<file path="src/rtl/mac_rx_dequeue_pkg.sv">
// Shared definitions for the MAC receive dequeue block: pointer field
// layout, FSM state encoding, frame length defaults and the skid word.
package mac_rx_dequeue_pkg;

    localparam int PTR_W    = 20;
    localparam int LEN_LSB  = 0;
    localparam int LEN_W    = 11;
    localparam int ERR_BIT  = 11;
    localparam int META_LSB = 12;
    localparam int META_W   = 8;

    localparam int DEF_MIN_LEN         = 60;
    localparam int DEF_MAX_LEN         = 1518;
    localparam int DEF_BE_STARVE_LIMIT = 8;

    typedef enum logic [1:0] {
        ST_IDLE = 2'd0,
        ST_PTR  = 2'd1,
        ST_FWD  = 2'd2,
        ST_DROP = 2'd3
    } state_t;

    // One byte of the output stream together with its framing tags.
    typedef struct packed {
        logic       tte;
        logic       eop;
        logic       sop;
        logic [7:0] data;
    } skid_word_t;

    localparam int SKID_W = $bits(skid_word_t);

endpackage

</file>
<file path="src/rtl/mac_rx_skid_buf.sv">
// Two-entry registered valid/ready buffer. The producer is trusted to push
// only when a slot is (or is becoming) free; o_free reports empty slots.
module mac_rx_skid_buf
    import mac_rx_dequeue_pkg::*;
#(
    parameter int W = SKID_W
)(
    input  logic         i_clk,
    input  logic         i_rst,
    input  logic         i_push,
    input  logic [W-1:0] i_data,
    output logic         o_valid,
    input  logic         i_ready,
    output logic [W-1:0] o_data,
    output logic [1:0]   o_free
);

    logic [W-1:0] r_mem [2];
    logic         r_wr_ptr;
    logic         r_rd_ptr;
    logic [1:0]   r_count;
    logic         w_pop;
    logic         w_push;

    assign o_valid = (r_count != 2'd0);
    assign w_pop   = o_valid & i_ready;
    assign w_push  = i_push & ((r_count != 2'd2) | w_pop);
    assign o_data  = o_valid ? r_mem[r_rd_ptr] : '0;
    assign o_free  = 2'd2 - r_count;

    // Storage, pointers and occupancy; a flush clears everything.
    always_ff @(posedge i_clk or posedge i_rst) begin
        if (i_rst) begin
            r_mem[0] <= '0;
            r_mem[1] <= '0;
            r_wr_ptr <= 1'b0;
            r_rd_ptr <= 1'b0;
            r_count  <= 2'd0;
        end else begin
            if (w_push) begin
                r_mem[r_wr_ptr] <= i_data;
                r_wr_ptr        <= ~r_wr_ptr;
            end
            if (w_pop) begin
                r_rd_ptr <= ~r_rd_ptr;
            end
            r_count <= r_count + {1'b0, w_push} - {1'b0, w_pop};
        end
    end

endmodule

</file>
<file path="src/rtl/mac_rx_dequeue.sv">
// Pops frame pointers from the TTE and best-effort queues, streams the
// frame bytes out through a 2-entry skid buffer, drops bad frames.
//
//  state   | meaning
//  --------+-------------------------------------------------------------
//  IDLE    | frame boundary; arbitrate and pop one pointer
//  PTR     | pointer word valid; classify frame, issue first data read
//  FWD     | read remaining bytes while the skid buffer has room
//  DROP    | read remaining bytes one per cycle and discard them
module mac_rx_dequeue
    import mac_rx_dequeue_pkg::*;
#(
    parameter int MAX_LEN         = DEF_MAX_LEN,
    parameter int MIN_LEN         = DEF_MIN_LEN,
    parameter int BE_STARVE_LIMIT = DEF_BE_STARVE_LIMIT
)(
    input  logic              i_clk,
    input  logic              i_rst,
    input  logic              i_tteptr_fifo_empty,
    output logic              o_tteptr_fifo_rd,
    input  logic [PTR_W-1:0]  i_tteptr_fifo_dout,
    output logic              o_tte_fifo_rd,
    input  logic [7:0]        i_tte_fifo_dout,
    input  logic              i_ptr_fifo_empty,
    output logic              o_ptr_fifo_rd,
    input  logic [PTR_W-1:0]  i_ptr_fifo_dout,
    output logic              o_data_fifo_rd,
    input  logic [7:0]        i_data_fifo_dout,
    output logic              o_out_valid,
    input  logic              i_out_ready,
    output logic [7:0]        o_out_data,
    output logic              o_out_sop,
    output logic              o_out_eop,
    output logic              o_out_tte,
    output logic [META_W-1:0] o_out_meta,
    output logic [15:0]       o_cnt_fwd,
    output logic [15:0]       o_cnt_drop
);

    localparam logic [LEN_W-1:0] L_MIN    = LEN_W'(MIN_LEN);
    localparam logic [LEN_W-1:0] L_MAX    = LEN_W'(MAX_LEN);
    localparam logic [LEN_W-1:0] L_ONE    = LEN_W'(1);
    localparam logic [15:0]      L_STARVE = 16'(BE_STARVE_LIMIT);

    state_t              r_state;
    state_t              w_next;
    logic                r_src_tte;
    logic [LEN_W-1:0]    r_remain;
    logic                r_first;
    logic [META_W-1:0]   r_meta_q;
    logic [META_W-1:0]   r_meta_hold;
    logic                r_inflight;
    logic                r_inf_sop;
    logic                r_inf_eop;
    logic                r_inf_tte;
    logic                r_sop_pend;
    logic [15:0]         r_starve;
    logic [15:0]         r_cnt_fwd;
    logic [15:0]         r_cnt_drop;

    logic [PTR_W-1:0]    w_ptr;
    logic [LEN_W-1:0]    w_len;
    logic                w_err;
    logic [META_W-1:0]   w_meta;
    logic                w_bad;
    logic [LEN_W-1:0]    w_cur_remain;
    logic                w_cur_first;
    logic                w_room;
    logic                w_tte_ok;
    logic                w_grant_tte;
    logic                w_grant_be;
    logic                w_data_rd;
    logic                w_is_fwd;
    logic                w_fwd_rd;
    logic                w_drop_evt;
    logic                w_skid_valid;
    logic                w_pop;
    logic [1:0]          w_free;
    skid_word_t          w_push_word;
    skid_word_t          w_head_word;

    assign w_ptr  = r_src_tte ? i_tteptr_fifo_dout : i_ptr_fifo_dout;
    assign w_len  = w_ptr[LEN_LSB +: LEN_W];
    assign w_err  = w_ptr[ERR_BIT];
    assign w_meta = w_ptr[META_LSB +: META_W];
    assign w_bad  = w_err | (w_len < L_MIN) | (w_len > L_MAX);

    // In PTR the frame context is still on the FIFO output, not in registers.
    assign w_cur_remain = (r_state == ST_PTR) ? w_len : r_remain;
    assign w_cur_first  = (r_state == ST_PTR) | r_first;

    assign w_pop = w_skid_valid & i_out_ready;
    // Room for one more read: occupancy plus the read in flight, less the
    // byte leaving this cycle, must stay below the two slots.
    assign w_room = ({1'b0, w_free} + {2'b00, w_pop}) > {2'b00, r_inflight};

    assign w_tte_ok = ~i_tteptr_fifo_empty &
                      (i_ptr_fifo_empty | (L_STARVE == 16'd0) | (r_starve < L_STARVE));

    assign w_fwd_rd = w_data_rd & w_is_fwd;

    // Next-state, pointer pops and data reads.
    always_comb begin
        w_next      = r_state;
        w_grant_tte = 1'b0;
        w_grant_be  = 1'b0;
        w_data_rd   = 1'b0;
        w_is_fwd    = 1'b0;
        w_drop_evt  = 1'b0;
        case (r_state)
            ST_IDLE: begin
                // A pending SOP keeps the next frame's metadata from
                // overwriting the one still needed at the output.
                if (!i_rst && !r_sop_pend) begin
                    if (w_tte_ok) begin
                        w_grant_tte = 1'b1;
                        w_next      = ST_PTR;
                    end else if (!i_ptr_fifo_empty) begin
                        w_grant_be = 1'b1;
                        w_next     = ST_PTR;
                    end
                end
            end
            ST_PTR: begin
                if (w_len == '0) begin
                    w_drop_evt = 1'b1;
                    w_next     = ST_IDLE;
                end else if (w_bad) begin
                    w_data_rd = 1'b1;
                    if (w_len == L_ONE) begin
                        w_drop_evt = 1'b1;
                        w_next     = ST_IDLE;
                    end else begin
                        w_next = ST_DROP;
                    end
                end else begin
                    w_is_fwd = 1'b1;
                    w_next   = ST_FWD;
                    if (w_room) begin
                        w_data_rd = 1'b1;
                        if (w_len == L_ONE) begin
                            w_next = ST_IDLE;
                        end
                    end
                end
            end
            ST_FWD: begin
                w_is_fwd = 1'b1;
                if (w_room) begin
                    w_data_rd = 1'b1;
                    if (r_remain == L_ONE) begin
                        w_next = ST_IDLE;
                    end
                end
            end
            ST_DROP: begin
                w_data_rd = 1'b1;
                if (r_remain == L_ONE) begin
                    w_drop_evt = 1'b1;
                    w_next     = ST_IDLE;
                end
            end
            default: w_next = ST_IDLE;
        endcase
    end

    assign o_tteptr_fifo_rd = w_grant_tte;
    assign o_ptr_fifo_rd    = w_grant_be;
    assign o_tte_fifo_rd    = w_data_rd & r_src_tte;
    assign o_data_fifo_rd   = w_data_rd & ~r_src_tte;

    // State register.
    always_ff @(posedge i_clk or posedge i_rst) begin
        if (i_rst) begin
            r_state <= ST_IDLE;
        end else begin
            r_state <= w_next;
        end
    end

    // Frame context: source queue, bytes still to read, first-byte flag, metadata.
    always_ff @(posedge i_clk or posedge i_rst) begin
        if (i_rst) begin
            r_src_tte <= 1'b0;
            r_remain  <= '0;
            r_first   <= 1'b0;
            r_meta_q  <= '0;
        end else begin
            if (w_grant_tte | w_grant_be) begin
                r_src_tte <= w_grant_tte;
            end
            if (r_state == ST_PTR) begin
                r_remain <= w_len - LEN_W'(w_data_rd);
                r_first  <= ~w_data_rd;
                r_meta_q <= w_meta;
            end else if (w_data_rd) begin
                r_remain <= r_remain - L_ONE;
                r_first  <= 1'b0;
            end
        end
    end

    // Tags of the forwarded read whose byte appears on the FIFO output next cycle.
    always_ff @(posedge i_clk or posedge i_rst) begin
        if (i_rst) begin
            r_inflight <= 1'b0;
            r_inf_sop  <= 1'b0;
            r_inf_eop  <= 1'b0;
            r_inf_tte  <= 1'b0;
        end else begin
            r_inflight <= w_fwd_rd;
            r_inf_sop  <= w_cur_first;
            r_inf_eop  <= (w_cur_remain == L_ONE);
            r_inf_tte  <= r_src_tte;
        end
    end

    assign w_push_word.tte  = r_inf_tte;
    assign w_push_word.eop  = r_inf_eop;
    assign w_push_word.sop  = r_inf_sop;
    assign w_push_word.data = r_inf_tte ? i_tte_fifo_dout : i_data_fifo_dout;

    mac_rx_skid_buf #(
        .W (SKID_W)
    ) u_skid (
        .i_clk   (i_clk),
        .i_rst   (i_rst),
        .i_push  (r_inflight),
        .i_data  (w_push_word),
        .o_valid (w_skid_valid),
        .i_ready (i_out_ready),
        .o_data  (w_head_word),
        .o_free  (w_free)
    );

    // SOP-pending flag and the metadata held for the rest of the current frame.
    always_ff @(posedge i_clk or posedge i_rst) begin
        if (i_rst) begin
            r_sop_pend  <= 1'b0;
            r_meta_hold <= '0;
        end else begin
            if (w_fwd_rd && w_cur_first) begin
                r_sop_pend <= 1'b1;
            end else if (w_pop && w_head_word.sop) begin
                r_sop_pend <= 1'b0;
            end
            if (w_pop && w_head_word.sop) begin
                r_meta_hold <= r_meta_q;
            end
        end
    end

    // Best-effort starvation counter, saturating.
    always_ff @(posedge i_clk or posedge i_rst) begin
        if (i_rst) begin
            r_starve <= '0;
        end else if (w_grant_tte) begin
            if (i_ptr_fifo_empty) begin
                r_starve <= '0;
            end else if (r_starve != 16'hFFFF) begin
                r_starve <= r_starve + 16'd1;
            end
        end else if (w_grant_be) begin
            r_starve <= '0;
        end
    end

    // Forwarded and dropped frame counters, wrapping.
    always_ff @(posedge i_clk or posedge i_rst) begin
        if (i_rst) begin
            r_cnt_fwd  <= '0;
            r_cnt_drop <= '0;
        end else begin
            if (w_pop && w_head_word.eop) begin
                r_cnt_fwd <= r_cnt_fwd + 16'd1;
            end
            if (w_drop_evt) begin
                r_cnt_drop <= r_cnt_drop + 16'd1;
            end
        end
    end

    assign o_out_valid = w_skid_valid;
    assign o_out_data  = w_head_word.data;
    assign o_out_sop   = w_head_word.sop;
    assign o_out_eop   = w_head_word.eop;
    assign o_out_tte   = w_head_word.tte;
    assign o_out_meta  = w_skid_valid ? (w_head_word.sop ? r_meta_q : r_meta_hold) : '0;
    assign o_cnt_fwd   = r_cnt_fwd;
    assign o_cnt_drop  = r_cnt_drop;

endmodule

</file>
<file path="config.mk">
export PLATFORM = asap7
export DESIGN_NAME = mac_rx_dequeue
export DESIGN_NICKNAME = d
export VERILOG_FILES = /design/src/rtl/mac_rx_dequeue_pkg.sv /design/src/rtl/mac_rx_skid_buf.sv /design/src/rtl/mac_rx_dequeue.sv
export SDC_FILE = /design/constraint.sdc
export NUM_CORES = 1
export LEC_CHECK = 0
export BUFFER_PORTS_ARGS = -buffer_cell BUFx4_ASAP7_75t_R
export CORE_ASPECT_RATIO = 1.2
export CORE_UTILIZATION = 51
export CORNER = BC
export CTS_CLUSTER_DIAMETER = 8
export DETAILED_ROUTE_END_ITERATION = 7
export PLACE_DENSITY = 0.75
export SLEW_MARGIN = 20
export SYNTH_ARGS = -nofsm -noshare
export SYNTH_HDL_FRONTEND = slang
export SYNTH_SLANG_ARGS = --single-unit
</file>
<file path="constraint.sdc">
# times in ps, capacitances in fF
create_clock -name i_clk -period 330 [get_ports i_clk]
set_input_delay 49.5 -clock i_clk [delete_from_list [all_inputs] [get_ports i_clk]]
set_output_delay 49.5 -clock i_clk [all_outputs]
set_load 1 [all_outputs]
</file>
== After elaboration in Yosys (flattened, before gate mapping) ==
Cells that the tools add are included.

* Bits in registers: 110
* Input bits: 61

* $add $sub $neg: 9
* Order comparisons: 7
* Equality and inequality tests: 12
* Muxes and demuxes: 52
* Bitwise gates (word level): 19
* Reductions and logical operators: 15

{| class="wikitable"
|+ Operators by type and width
! operator !! number
|-
| $mux 11 || 8
|-
| $mux 16 || 4
|-
| $add 16x1->16 const B || 3
|-
| $eq 11x1->1 const B || 3
|-
| $mux 8 || 3
|-
| $bwmux 22 || 1
|-
| $mux 1 || 20
|-
| $mux 2 || 10
|-
| $mux 20 || 1
|-
| $lt 16x4->1 const B || 1
|-
| $ne 16x16->1 const B || 1
|-
| $demux 11 s1 || 1
|-
| $gt 11x11->1 const B || 1
|-
| $logic_not 11->1 || 1
|-
| $lt 11x6->1 const B || 1
|-
| $sub 11x1->11 || 1
|-
| $sub 11x1->11 const B || 1
|-
| $pmux 2 s4 || 1
|-
| $reduce_bool 2->1 || 4
|-
| $and 1x1->1 || 6
|-
| $ne 2x2->1 const B || 3
|-
| $or 1x1->1 || 6
|-
| $logic_and 1x1->1 || 5
|-
| $not 1->1 || 5
|-
| other kinds (18) || 23
|}

== Depth between registers and ports, before layout ==
Gate-level depths: netlist of the first run.

* Word-level depth: 11
* Gate-level depth with buffers: 10
* Depth with buffers taken out: 9

== By module ==
Synthesis of the first run repeated with hierarchy kept, for this count alone.

* Cell total of the unflattened synthesis: 665
* Area, all modules: 91.154 um^2

{| class="wikitable"
|+ By module, submodules not included
! module !! times used !! cells an instance !! area an instance (um^2)
|-
| mac_rx_dequeue || 1 || 483 || 65.683
|-
| mac_rx_skid_buf || 1 || 182 || 25.471
|}

== Worst setup path before layout of the first run ==
No wires, ideal clock.

* Path type: flip-flop to flip-flop
* Start: register r_src_tte
* End: register r_cnt_drop[14] (netlist: o_cnt_drop[14])
* Setup time: 14.7 ps
* Arrival time: 302.4 ps
* Setup slack: 13.0 ps
* Cell stages (with the launch flop): 9
* Path buffers: 0
* Period minus slack after synthesis: 317.0 ps
* Cell sequence: DFFASRHQNx1 -> OR5x1 -> OA21x2 -> OR5x1 -> AO211x2 -> OR5x1 -> OR5x1 -> OR4x1 -> XNOR2x2

* Longest elaborated chain between the ends: 7
* Elaborated cells between the ends (all ways): 11
* Those cells by class: order compare: 2; eq/ne: 1; mux: 5; bitwise: 2; reduce/logical: 1

{| class="wikitable"
|+ RTL lines
! item !! RTL line !! RTL
|-
| start: declaration || mac_rx_dequeue.sv:47 || <nowiki>logic r_src_tte;</nowiki>
|-
| start signal: assignment || mac_rx_dequeue.sv:190 || <nowiki>r_src_tte <= w_grant_tte;</nowiki>
|-
| $mux 20 * || mac_rx_dequeue.sv:82 || <nowiki>assign w_ptr = r_src_tte ? i_tteptr_fifo_dout : i_ptr_fifo_dout;</nowiki>
|-
| $lt 11x6->1 || mac_rx_dequeue.sv:86 || <nowiki>assign w_bad = w_err | (w_len < L_MIN) | (w_len > L_MAX);</nowiki>
|-
| $or 1x1->1 (2 in a row) || mac_rx_dequeue.sv:86 ||
|-
| $mux 1 || mac_rx_dequeue.sv:128 || <nowiki>end else if (w_bad) begin</nowiki>
|-
| $mux 1 * || mac_rx_dequeue.sv:125 || <nowiki>if (w_len == '0) begin</nowiki>
|-
| $pmux 1 s2 * || mac_rx_dequeue.sv:110 || <nowiki>case (r_state)</nowiki>
|-
| end signal: assignment || mac_rx_dequeue.sv:278 || <nowiki>r_cnt_drop <= r_cnt_drop + 16'd1;</nowiki>
|-
| end: declaration || mac_rx_dequeue.sv:59 || <nowiki>logic [15:0] r_cnt_drop;</nowiki>
|}

Every way passes the cells marked *; elsewhere a longest branch is shown, timed or not.
A chain may end at the register's enable or synchronous reset.

== Worst setup path after layout of the first run ==
* Start: register r_src_tte
* End: output port o_tte_fifo_rd

* Longest elaborated chain between the ends: 8
* Elaborated cells between the ends (all ways): 10
* Those cells by class: order compare: 2; mux: 4; bitwise: 3; reduce/logical: 1

{| class="wikitable"
|+ RTL lines
! item !! RTL line !! RTL
|-
| $mux 20 || mac_rx_dequeue.sv:82 ||
|-
| $lt 11x6->1 || mac_rx_dequeue.sv:86 ||
|-
| $or 1x1->1 (2 in a row) || mac_rx_dequeue.sv:86 ||
|-
| $mux 1 || mac_rx_dequeue.sv:128 ||
|-
| $mux 1 || mac_rx_dequeue.sv:125 ||
|-
| $pmux 1 s3 || mac_rx_dequeue.sv:110 ||
|-
| $and 1x1->1 * || mac_rx_dequeue.sv:169 || <nowiki>assign o_tte_fifo_rd = w_data_rd & r_src_tte;</nowiki>
|-
| end: declaration || mac_rx_dequeue.sv:22 || <nowiki>output logic o_tte_fifo_rd,</nowiki>
|}

Marks and branches as above.

==> summary.md, run 1 <==
| Metric | Value |
|---|---|
| Finished Cell Area | `105 µm²` |
| Via count | `6,147` |
| Clock network power share | `between 10% and 20%` |
| Adder-cell area share of the yosys netlist | `0%` |
| Post-DP HPWL | `1250 µm` |
| Worst EP arrival | `273 ps` |
| Max-cap violation count | `0` |
| CP max FO | `7` |
| End of the worst register-to-register path | `o_cnt_drop[14]` |
| Post-synth cell types | `38` |
| Largest cells by area after synthesis | `DFFASRHQNx1 (44%), NAND2x1 (6.0%), XNOR2x2 (5.1%), AND2x2 (4.8%), OAI21x1 (4.0%)` |
| Most common library cells after synthesis | `DFFASRHQNx1 (98), INVx1 (71), NAND2x1 (58), AND2x2 (46), AO21x1 (38)` |
| Tightest Hold Check Type | `in2async` |
| Final nets | `878` |
| Vias in the first global route | `5,820` |
| DR pass1 iterations | `4` |
| Fmax | `3100 MHz` |
| Worst setup EP type | `output pin` |
| Main combinational cell family by area after synthesis | `compound AO/OA/AOI/OAI gates` |
| Fin Hold WS | `18.2 ps` |
| Startpoint types | `register` |
| CTS tree | `built` |
| TritonCTS buffer count | `9` |
| GRT Overall Usage | `9.13%` |
| WL/cell | `1.77 µm` |
| Post-synthesis area per instance | `~0.14 µm²` |
| Tcrit/Tclk final | `97.7%` |
| Io pins | `between 100 and 150` |
| Ratio of cells with drive above 1 in the final layout | `36.6%` |
| H-tree depth | `3` |
| CP dominant cell by count | `BUFx6f` |
| IR drop worst, VDD | `approximately 3900 µV` |
| Leakage Power | `61.6 nW` |
| Simple-gate share of the synthesized area | `between 20% and 30%` |
| Slowest stage cell, crit path | `DFFASRHQNx1` |
| Post-route DRC | `0` |
| Kind of critical path | `reg2out` |
| Largest net degree at the start of global routing | `65` |
| Die ar. | `221 µm²` |
| Comb power frac | `a little over half` |
| Longest Clk Path Bufs | `2` |
| Count of state elements after synthesis | `98` |
| Flop pwr share | `between 30% and 40%` |
| Placed cell count | `897` |
| Fin. max-slew vios | `0` |
| Top FF cell, synth | `DFFASRHQNx1` |
| Dominant cell type by area after synthesis | `DFFASRHQNx1` |
| Sw power | `between 0.6 and 0.7 mW` |
| Post-Layout Cell Count | `924` |
| Outcome | `finished, final reports clean` |
| Port bufs | `roughly 120` |
| R2r startpoint | `r_src_tte` |
| P_int | `about 1.2 mW` |
| Grt ovf | `0` |
| Final hold vios | `0` |
| Async SR Flop Fraction | `100%` |
| Power Density | `about 18,000 mW/mm²` |
| Initial Util | `52.4%` |
| Cells after Synth | `about 600` |
| Reg2reg setup slack | `between 10 and 15 ps` |
| Fin crit period | `322 ps` |
| Critical path's largest stage delay | `48 ps` |
| Clock skew | `around 3.2 ps` |
| First-pass GRT wire length | `between 2000 and 3000 µm` |
| Clk slew on worst S/H paths | `between 20 and 25 ps` |
| Warnings, synthesis | `1` |
| N_diodes | `0` |
| Compound-cell area share of the yosys netlist | `roughly 22%` |
| Clk Latency, worst-skew pair | `49 ps` |
| ANT nets after route | `0` |
| Final setup vio count | `0` |
| 1st-iter DRT viols | `roughly 160` |
| Placed cell area | `102 µm²` |
| XOR/XNOR Fraction of Synth Area | `5.75%` |
| RSZ-0062 raised after global routing | `yes` |
| CORE AREA | `161 µm²` |
| Die outline height | `between 15 and 20 µm` |
| Drt total wl | `approximately 1600 µm` |
| Synthesis-to-layout area growth | `25.1%` |
| Clock sink total | `98` |
| WP data required | `281 ps` |
| Root buffer cell | `BUFx4` |
| Tot Pwr | `1.85 mW` |
| Max-slew headroom | `61.4%` |
| CTS Hold Bufs | `0` |
| Routed vias/inst | `6.65` |
| R2R cell count | `10` |
| Most frequent cell after synthesis | `DFFASRHQNx1` |
| Routability cong. | `0.541` |
| Sw frac | `36.2%` |
| Sequential-to-total area share from yosys stat | `around 44%` |
| Die W | `between 10 and 15 µm` |
| FP Rows | `51` |
| Worst-margin pin slew | `123 ps` |
| Netlist Area Pre-Place | `84.2 µm²` |
| Post-synth top area share | `44.1%` |
| Worst-path cell chain | `BUFx6f, BUFx6f, AND2x4, AO21x2, OR5x1, AO22x1, OA31x2, AND2x2, BUFx4` |
-- critical path: cells and delay by family (launching register included) --
family | cells | cell delay, ps
compound gates | 3 | 62
buf+inv | 3 | 52
flops | 1 | 48
simple gates | 3 | 59
-- what timing repair did --
item | CTS | global route
hold endpoints to repair | 0 | 0
setup endpoints to repair | 2 | 2
gates cloned | 0 | 2
gates resized for setup | 3 | 4
setup buffers | 1 | 8
-- worst max-delay path by stage --
stage | slack (ps) | startpoint | to | cells after the start
2_1_floorplan | 13 | r_src_tte | o_cnt_drop[14] | 8
3_3_place_gp | 13 | i_tteptr_fifo_dout[1] | o_cnt_drop[14] | 9
3_5_place_dp | 11 | i_tteptr_fifo_dout[1] | o_cnt_drop[14] | 9
4_1_cts | 2 | r_src_tte | o_tte_fifo_rd | 9
5_1_grt | -2 | r_src_tte | o_tte_fifo_rd | 9
6_report | 8 | r_src_tte | o_tte_fifo_rd | 9
-- metrics by stage --
stage	setup TNS [ps]	utilization [%]	setup slack (ps)
2_1_floorplan	0	-	13.0
3_3_place_gp	0	63.8	12.6
3_5_place_dp	0	63.8	10.6
4_1_cts	0	64.9	1.64
5_1_grt	-3.27	65.6	-1.69
6_report	0	65.6	7.53
-- logic make-up (layout without fill, tap and decap cells) --
group	after synthesis	after routing
flops	98	98
compound gates	171	171
simple gates	196	196
xor+xnor	30	30
buf+inv	101	229
other cells	1	98
-- state kept, by name, indices dropped and copies added, names as in the netlist, 2 cells and up --
signal / flops
u_skid.r_mem: 22
o_cnt_drop: 16
o_cnt_fwd: 16
r_remain: 11
r_meta_hold: 8
r_meta_q: 8
r_starve: 4
r_state: 2
u_skid.r_count: 2
-- per-layer routing --
metal  up-vias  GRT usage, %  routed length (µm)
M2        3377          19.5                 575
M7           -             0                   0
M4          69          2.75                 131
M1        2365             -                   -
M3         336          19.4                 863
M6           0             0                   0
M5           0          2.91                  65
-- power groups by stage --
stage | Combinational, mW | Clock [mW] | Sequential (mW)
detailed placement | 0.961 | 0 | 0.653
global route | 1.01 | 0.265 | 0.648
CTS | 0.968 | 0.251 | 0.640
global placement | 0.952 | 0 | 0.650
floorplan | 0.707 | 0 | 0.638
finish | 0.966 | 0.247 | 0.640
-- cell usage in the layout, fill, tap and decap left out, drive strengths merged --
cell type,netlist,layout
AOI221,1,1
OA211,24,24
DFFASRHQN,98,98
AND2,47,47
AO22,4,4
NAND2,58,58
AOI211,1,1
OA22,2,2
OR3,32,32
OAI22,1,1
BUF,28,152
AND4,6,6
XOR2,1,1
OR5,8,8
OA21,33,33
OR4,7,7
OA31,1,1
AND5,3,3
AOI21,26,26
XNOR2,29,29
INV,73,77
TIEHI,1,98
AO32,6,6
OAI21,29,29
NOR2,13,13
AO21,39,39
OR2,4,4
AO211,1,1
AO221,3,3
AND3,16,16
NAND3,2,2
-- cell type report --
cell class,count,area (µm²)
clock buffers,12,1.30
flip-flops and latches,98,37.1
well taps,102,2.97
multi-input cells,397,41.7
repair buffers,140,14.3
inverters,73,3.30
fillers,885,55.3
tie cells,98,4.29
clock inverters,4,0.306
No activity file was read; power rests on OpenSTA's default activity.
==> run 2, diff against run 1 <==
==> constraint.sdc (replaced) <==
# times in ps, capacitances in fF
create_clock -name i_clk -period 360 [get_ports i_clk]
set_input_delay 54 -clock i_clk [delete_from_list [all_inputs] [get_ports i_clk]]
set_output_delay 54 -clock i_clk [all_outputs]
set_load 1 [all_outputs]
==> run 2 against run 1 <==
  * Final cell count is 1.6% lower
  * Sequential power is 7.8% lower
  * Critical path depth stayed put
  * Non-clock buffer count is 15 lower
  * Wire length is 2.4% lower
  * Largest power group unchanged
  * Hold slack better by 6.2 ps
  * First-iteration DRC count is 34% lower
  * Register-to-register slack better by 17 ps
  * Clock power is 7% lower
  * Setup slack better by 10 ps
==> summary.md, run 2 (synthesized netlist as in run 1, its figures left out) <==
| Metric | Value |
|---|---|
| Final hold vios | `0 (unchanged)` |
| Core Util, Final | `64.6% (was 65.6%)` |
| Outcome | `finished, final reports clean (unchanged)` |
| Ratio of cells with drive above 1 in the final layout | `35.4% (was 36.6%)` |
| Max reg flops | `22 (unchanged)` |
| Routed vias/inst | `6.62 (was 6.65)` |
| Clock sink total | `98 (unchanged)` |
| Max-slew headroom | `61.7% (was 61.4%)` |
| Setup TNS | `0 ps (unchanged)` |
| Grt ovf | `0 (unchanged)` |
| CP bufs+invs | `4 (was 3)` |
| Tot Pwr | `1.69 mW (was 1.85 mW)` |
| Clk Latency, worst-skew pair | `49 ps (about the same)` |
| Slowest stage cell, crit path | `DFFASRHQNx1 (unchanged)` |
| N_diodes | `0 (unchanged)` |
| Leakage Power | `59.7 nW (was 61.6 nW)` |
| Seq. cell area | `37.1 µm² (unchanged)` |
| Vias in the first global route | `5,871 (was 5,820)` |
| Tcrit/Tclk final | `a little over nine tenths` |
| Io pins | `117 (unchanged)` |
| Via count | `6,014 (was 6,147)` |
| M3 usage | `20.2% (was 19.4%)` |
| Tightest Hold Check Type | `in2async (unchanged)` |
| Port bufs | `116 (unchanged)` |
| CORE AREA | `161 µm² (unchanged)` |
| Post-route DRC | `0 (unchanged)` |
| RSZ-0062 raised after global routing | `no (was yes)` |
| WP data required | `306 ps (was 281 ps)` |
| CP delay by family, top | `buffers and inverters (was compound AO/OA/AOI/OAI gates)` |
| Die outline height | `16.1 µm (unchanged)` |
| Multi-input gate area | `41.6 µm² (was 41.7 µm²)` |
| Kind of critical path | `reg2out (unchanged)` |
| Max-cap violation count | `0 (unchanged)` |
| Root buffer cell | `BUFx4 (unchanged)` |
| First-pass GRT wire length | `2700 µm (about the same)` |
| Startpoint types | `register (unchanged)` |
| Clock skew | `3.89 ps (was 3.20 ps)` |
| ANT nets after route | `0 (unchanged)` |
| Worst EP arrival | `288 ps (was 273 ps)` |
| CP max FO | `25 (was 7)` |
| M2 Use GR | `18.7% (was 19.5%)` |
| WL/cell | `1.76 µm (was 1.77 µm)` |
| M4 usage | `2.54% (was 2.75%)` |
| Worst-path cell chain | `BUFx3, INVx3, BUFx6f, AO21x1, OR5x1, AO22x1, OA31x2, AND2x2, BUFx4 (was BUFx6f, BUFx6f, AND2x4, AO21x2, OR5x1, AO22x1, OA31x2, AND2x2, BUFx4)` |
| Fillers | `877 (was 885)` |
| Largest Register | `u_skid.r_mem (unchanged)` |
| Drt total wl | `1600 µm (was 1640 µm)` |
| Setup WS pre-CTS | `18.9 ps (was 10.6 ps)` |
| Post-Layout Cell Count | `909 (was 924)` |
| DR pass1 iterations | `4 (unchanged)` |
| GRT Overall Usage | `9.07% (was 9.13%)` |
| Power Density | `16,300 mW/mm² (was 17,600 mW/mm²)` |
| Fin. max-slew vios | `0 (unchanged)` |
| H-tree depth | `3 (unchanged)` |
| Gr busiest metal | `M3 (was M2)` |
| CTS Hold Bufs | `0 (unchanged)` |
| Final setup vio count | `0 (unchanged)` |
| IR drop worst, VDD | `3390 µV (was 3900 µV)` |
| Synthesis-to-layout area growth | `23.2% (was 25.1%)` |
| Most common library cell in the layout ignoring fill and taps | `BUFx4 (unchanged)` |
| Post-DP HPWL | `1250 µm (about the same)` |
| Initial Util | `52.4% (unchanged)` |
| Final setup margin | `17.9 ps (was 7.53 ps)` |
| Clk slew on worst S/H paths | `21 ps (was 22 ps)` |
| Die W | `13.7 µm (unchanged)` |
| Routability cong. | `0.537 (was 0.541)` |
| FP Rows | `51 (unchanged)` |
| CTS tree | `built (unchanged)` |
| Worst-margin pin slew | `123 ps (about the same)` |
| Largest net degree at the start of global routing | `76 (was 65)` |
| Worst setup EP type | `output pin (unchanged)` |
| TritonCTS buffer count | `9 (unchanged)` |
| Placed cell count | `892 (was 897)` |
| Die ar. | `221 µm² (unchanged)` |
| Final nets | `863 (was 878)` |
| Most frequent cells in the layout | `BUFx4 (125), DFFASRHQNx1 (98), TIEHIx1 (98) (was BUFx4 (126), DFFASRHQNx1 (98), TIEHIx1 (98))` |
| Fmax | `2920 MHz` |
| Longest Clk Path Bufs | `2 (unchanged)` |
| 1st-iter DRT viols | `103 (was 155)` |
| Critical path's largest stage delay | `41 ps (was 48 ps)` |
| Fin crit period | `342 ps` |
run 2: final cells by class:
type | instances | share of cell area [%]
multi-input cells | 397 | 40.2
clock inverters | 3 | 0.253
tie cells | 98 | 4.13
flip-flops and latches | 98 | 35.8
repair buffers | 125 | 12.3
well taps | 102 | 2.87
clock buffers | 13 | 1.32
inverters | 73 | 3.15
run 2: worst paths after layout:
check,startpoint,end,slack [ps],depth (start not counted)
min in group i_clk,i_tteptr_fifo_empty,r_starve[3],30,3
worst min-delay path,i_rst,o_cnt_drop[11],24,2
max in group asynchronous,i_rst,r_remain[4],254,3
worst min register to register,r_meta_hold[0],r_meta_hold[0],39,1
worst max register to register,r_src_tte,o_cnt_drop[14],28,9
worst max-delay path,r_src_tte,o_tte_fifo_rd,18,9
run 2: routing by layer:
metal / routed length, µm / up-vias
M1: - / 2335
M2: 563 / 3304
M3: 867 / 307
M4: 110 / 68
M5: 55 / 0
M6: 0 / 0
M7: 0 / -
run 2: metrics by stage:
step / hold slack [ps] / area (µm²)
6_report: 24.4 / 104
5_1_grt: 21.5 / 104
4_1_cts: 23.7 / 104
3_5_place_dp: 38.7 / 102
3_3_place_gp: 38.5 / 102
2_1_floorplan: 37.3 / 88.4
run 2: report_power, final:
part | total [mW] | switching, mW | internal, mW
Clock | 0.230 | 0.136 | 0.0946
Combinational | 0.871 | 0.381 | 0.490
Sequential | 0.590 | 0.0973 | 0.493
Total | 1.69 | 0.614 | 1.08
run 2: repair_timing:
item / CTS / global route
gates resized for setup: 2 / 1
setup endpoints to repair: 2 / 6
setup buffers: 1 / 0
run 2: worst reg2reg max path, stage delays in order, from the launching register on:
cell         delay, ps
DFFASRHQNx1         41
BUFx3               24
INVx3               20
AO21x2              29
OR5x1               37
AO211x2             23
OR5x1               45
OR5x1               50
OR4x1               31
XNOR2x2             21
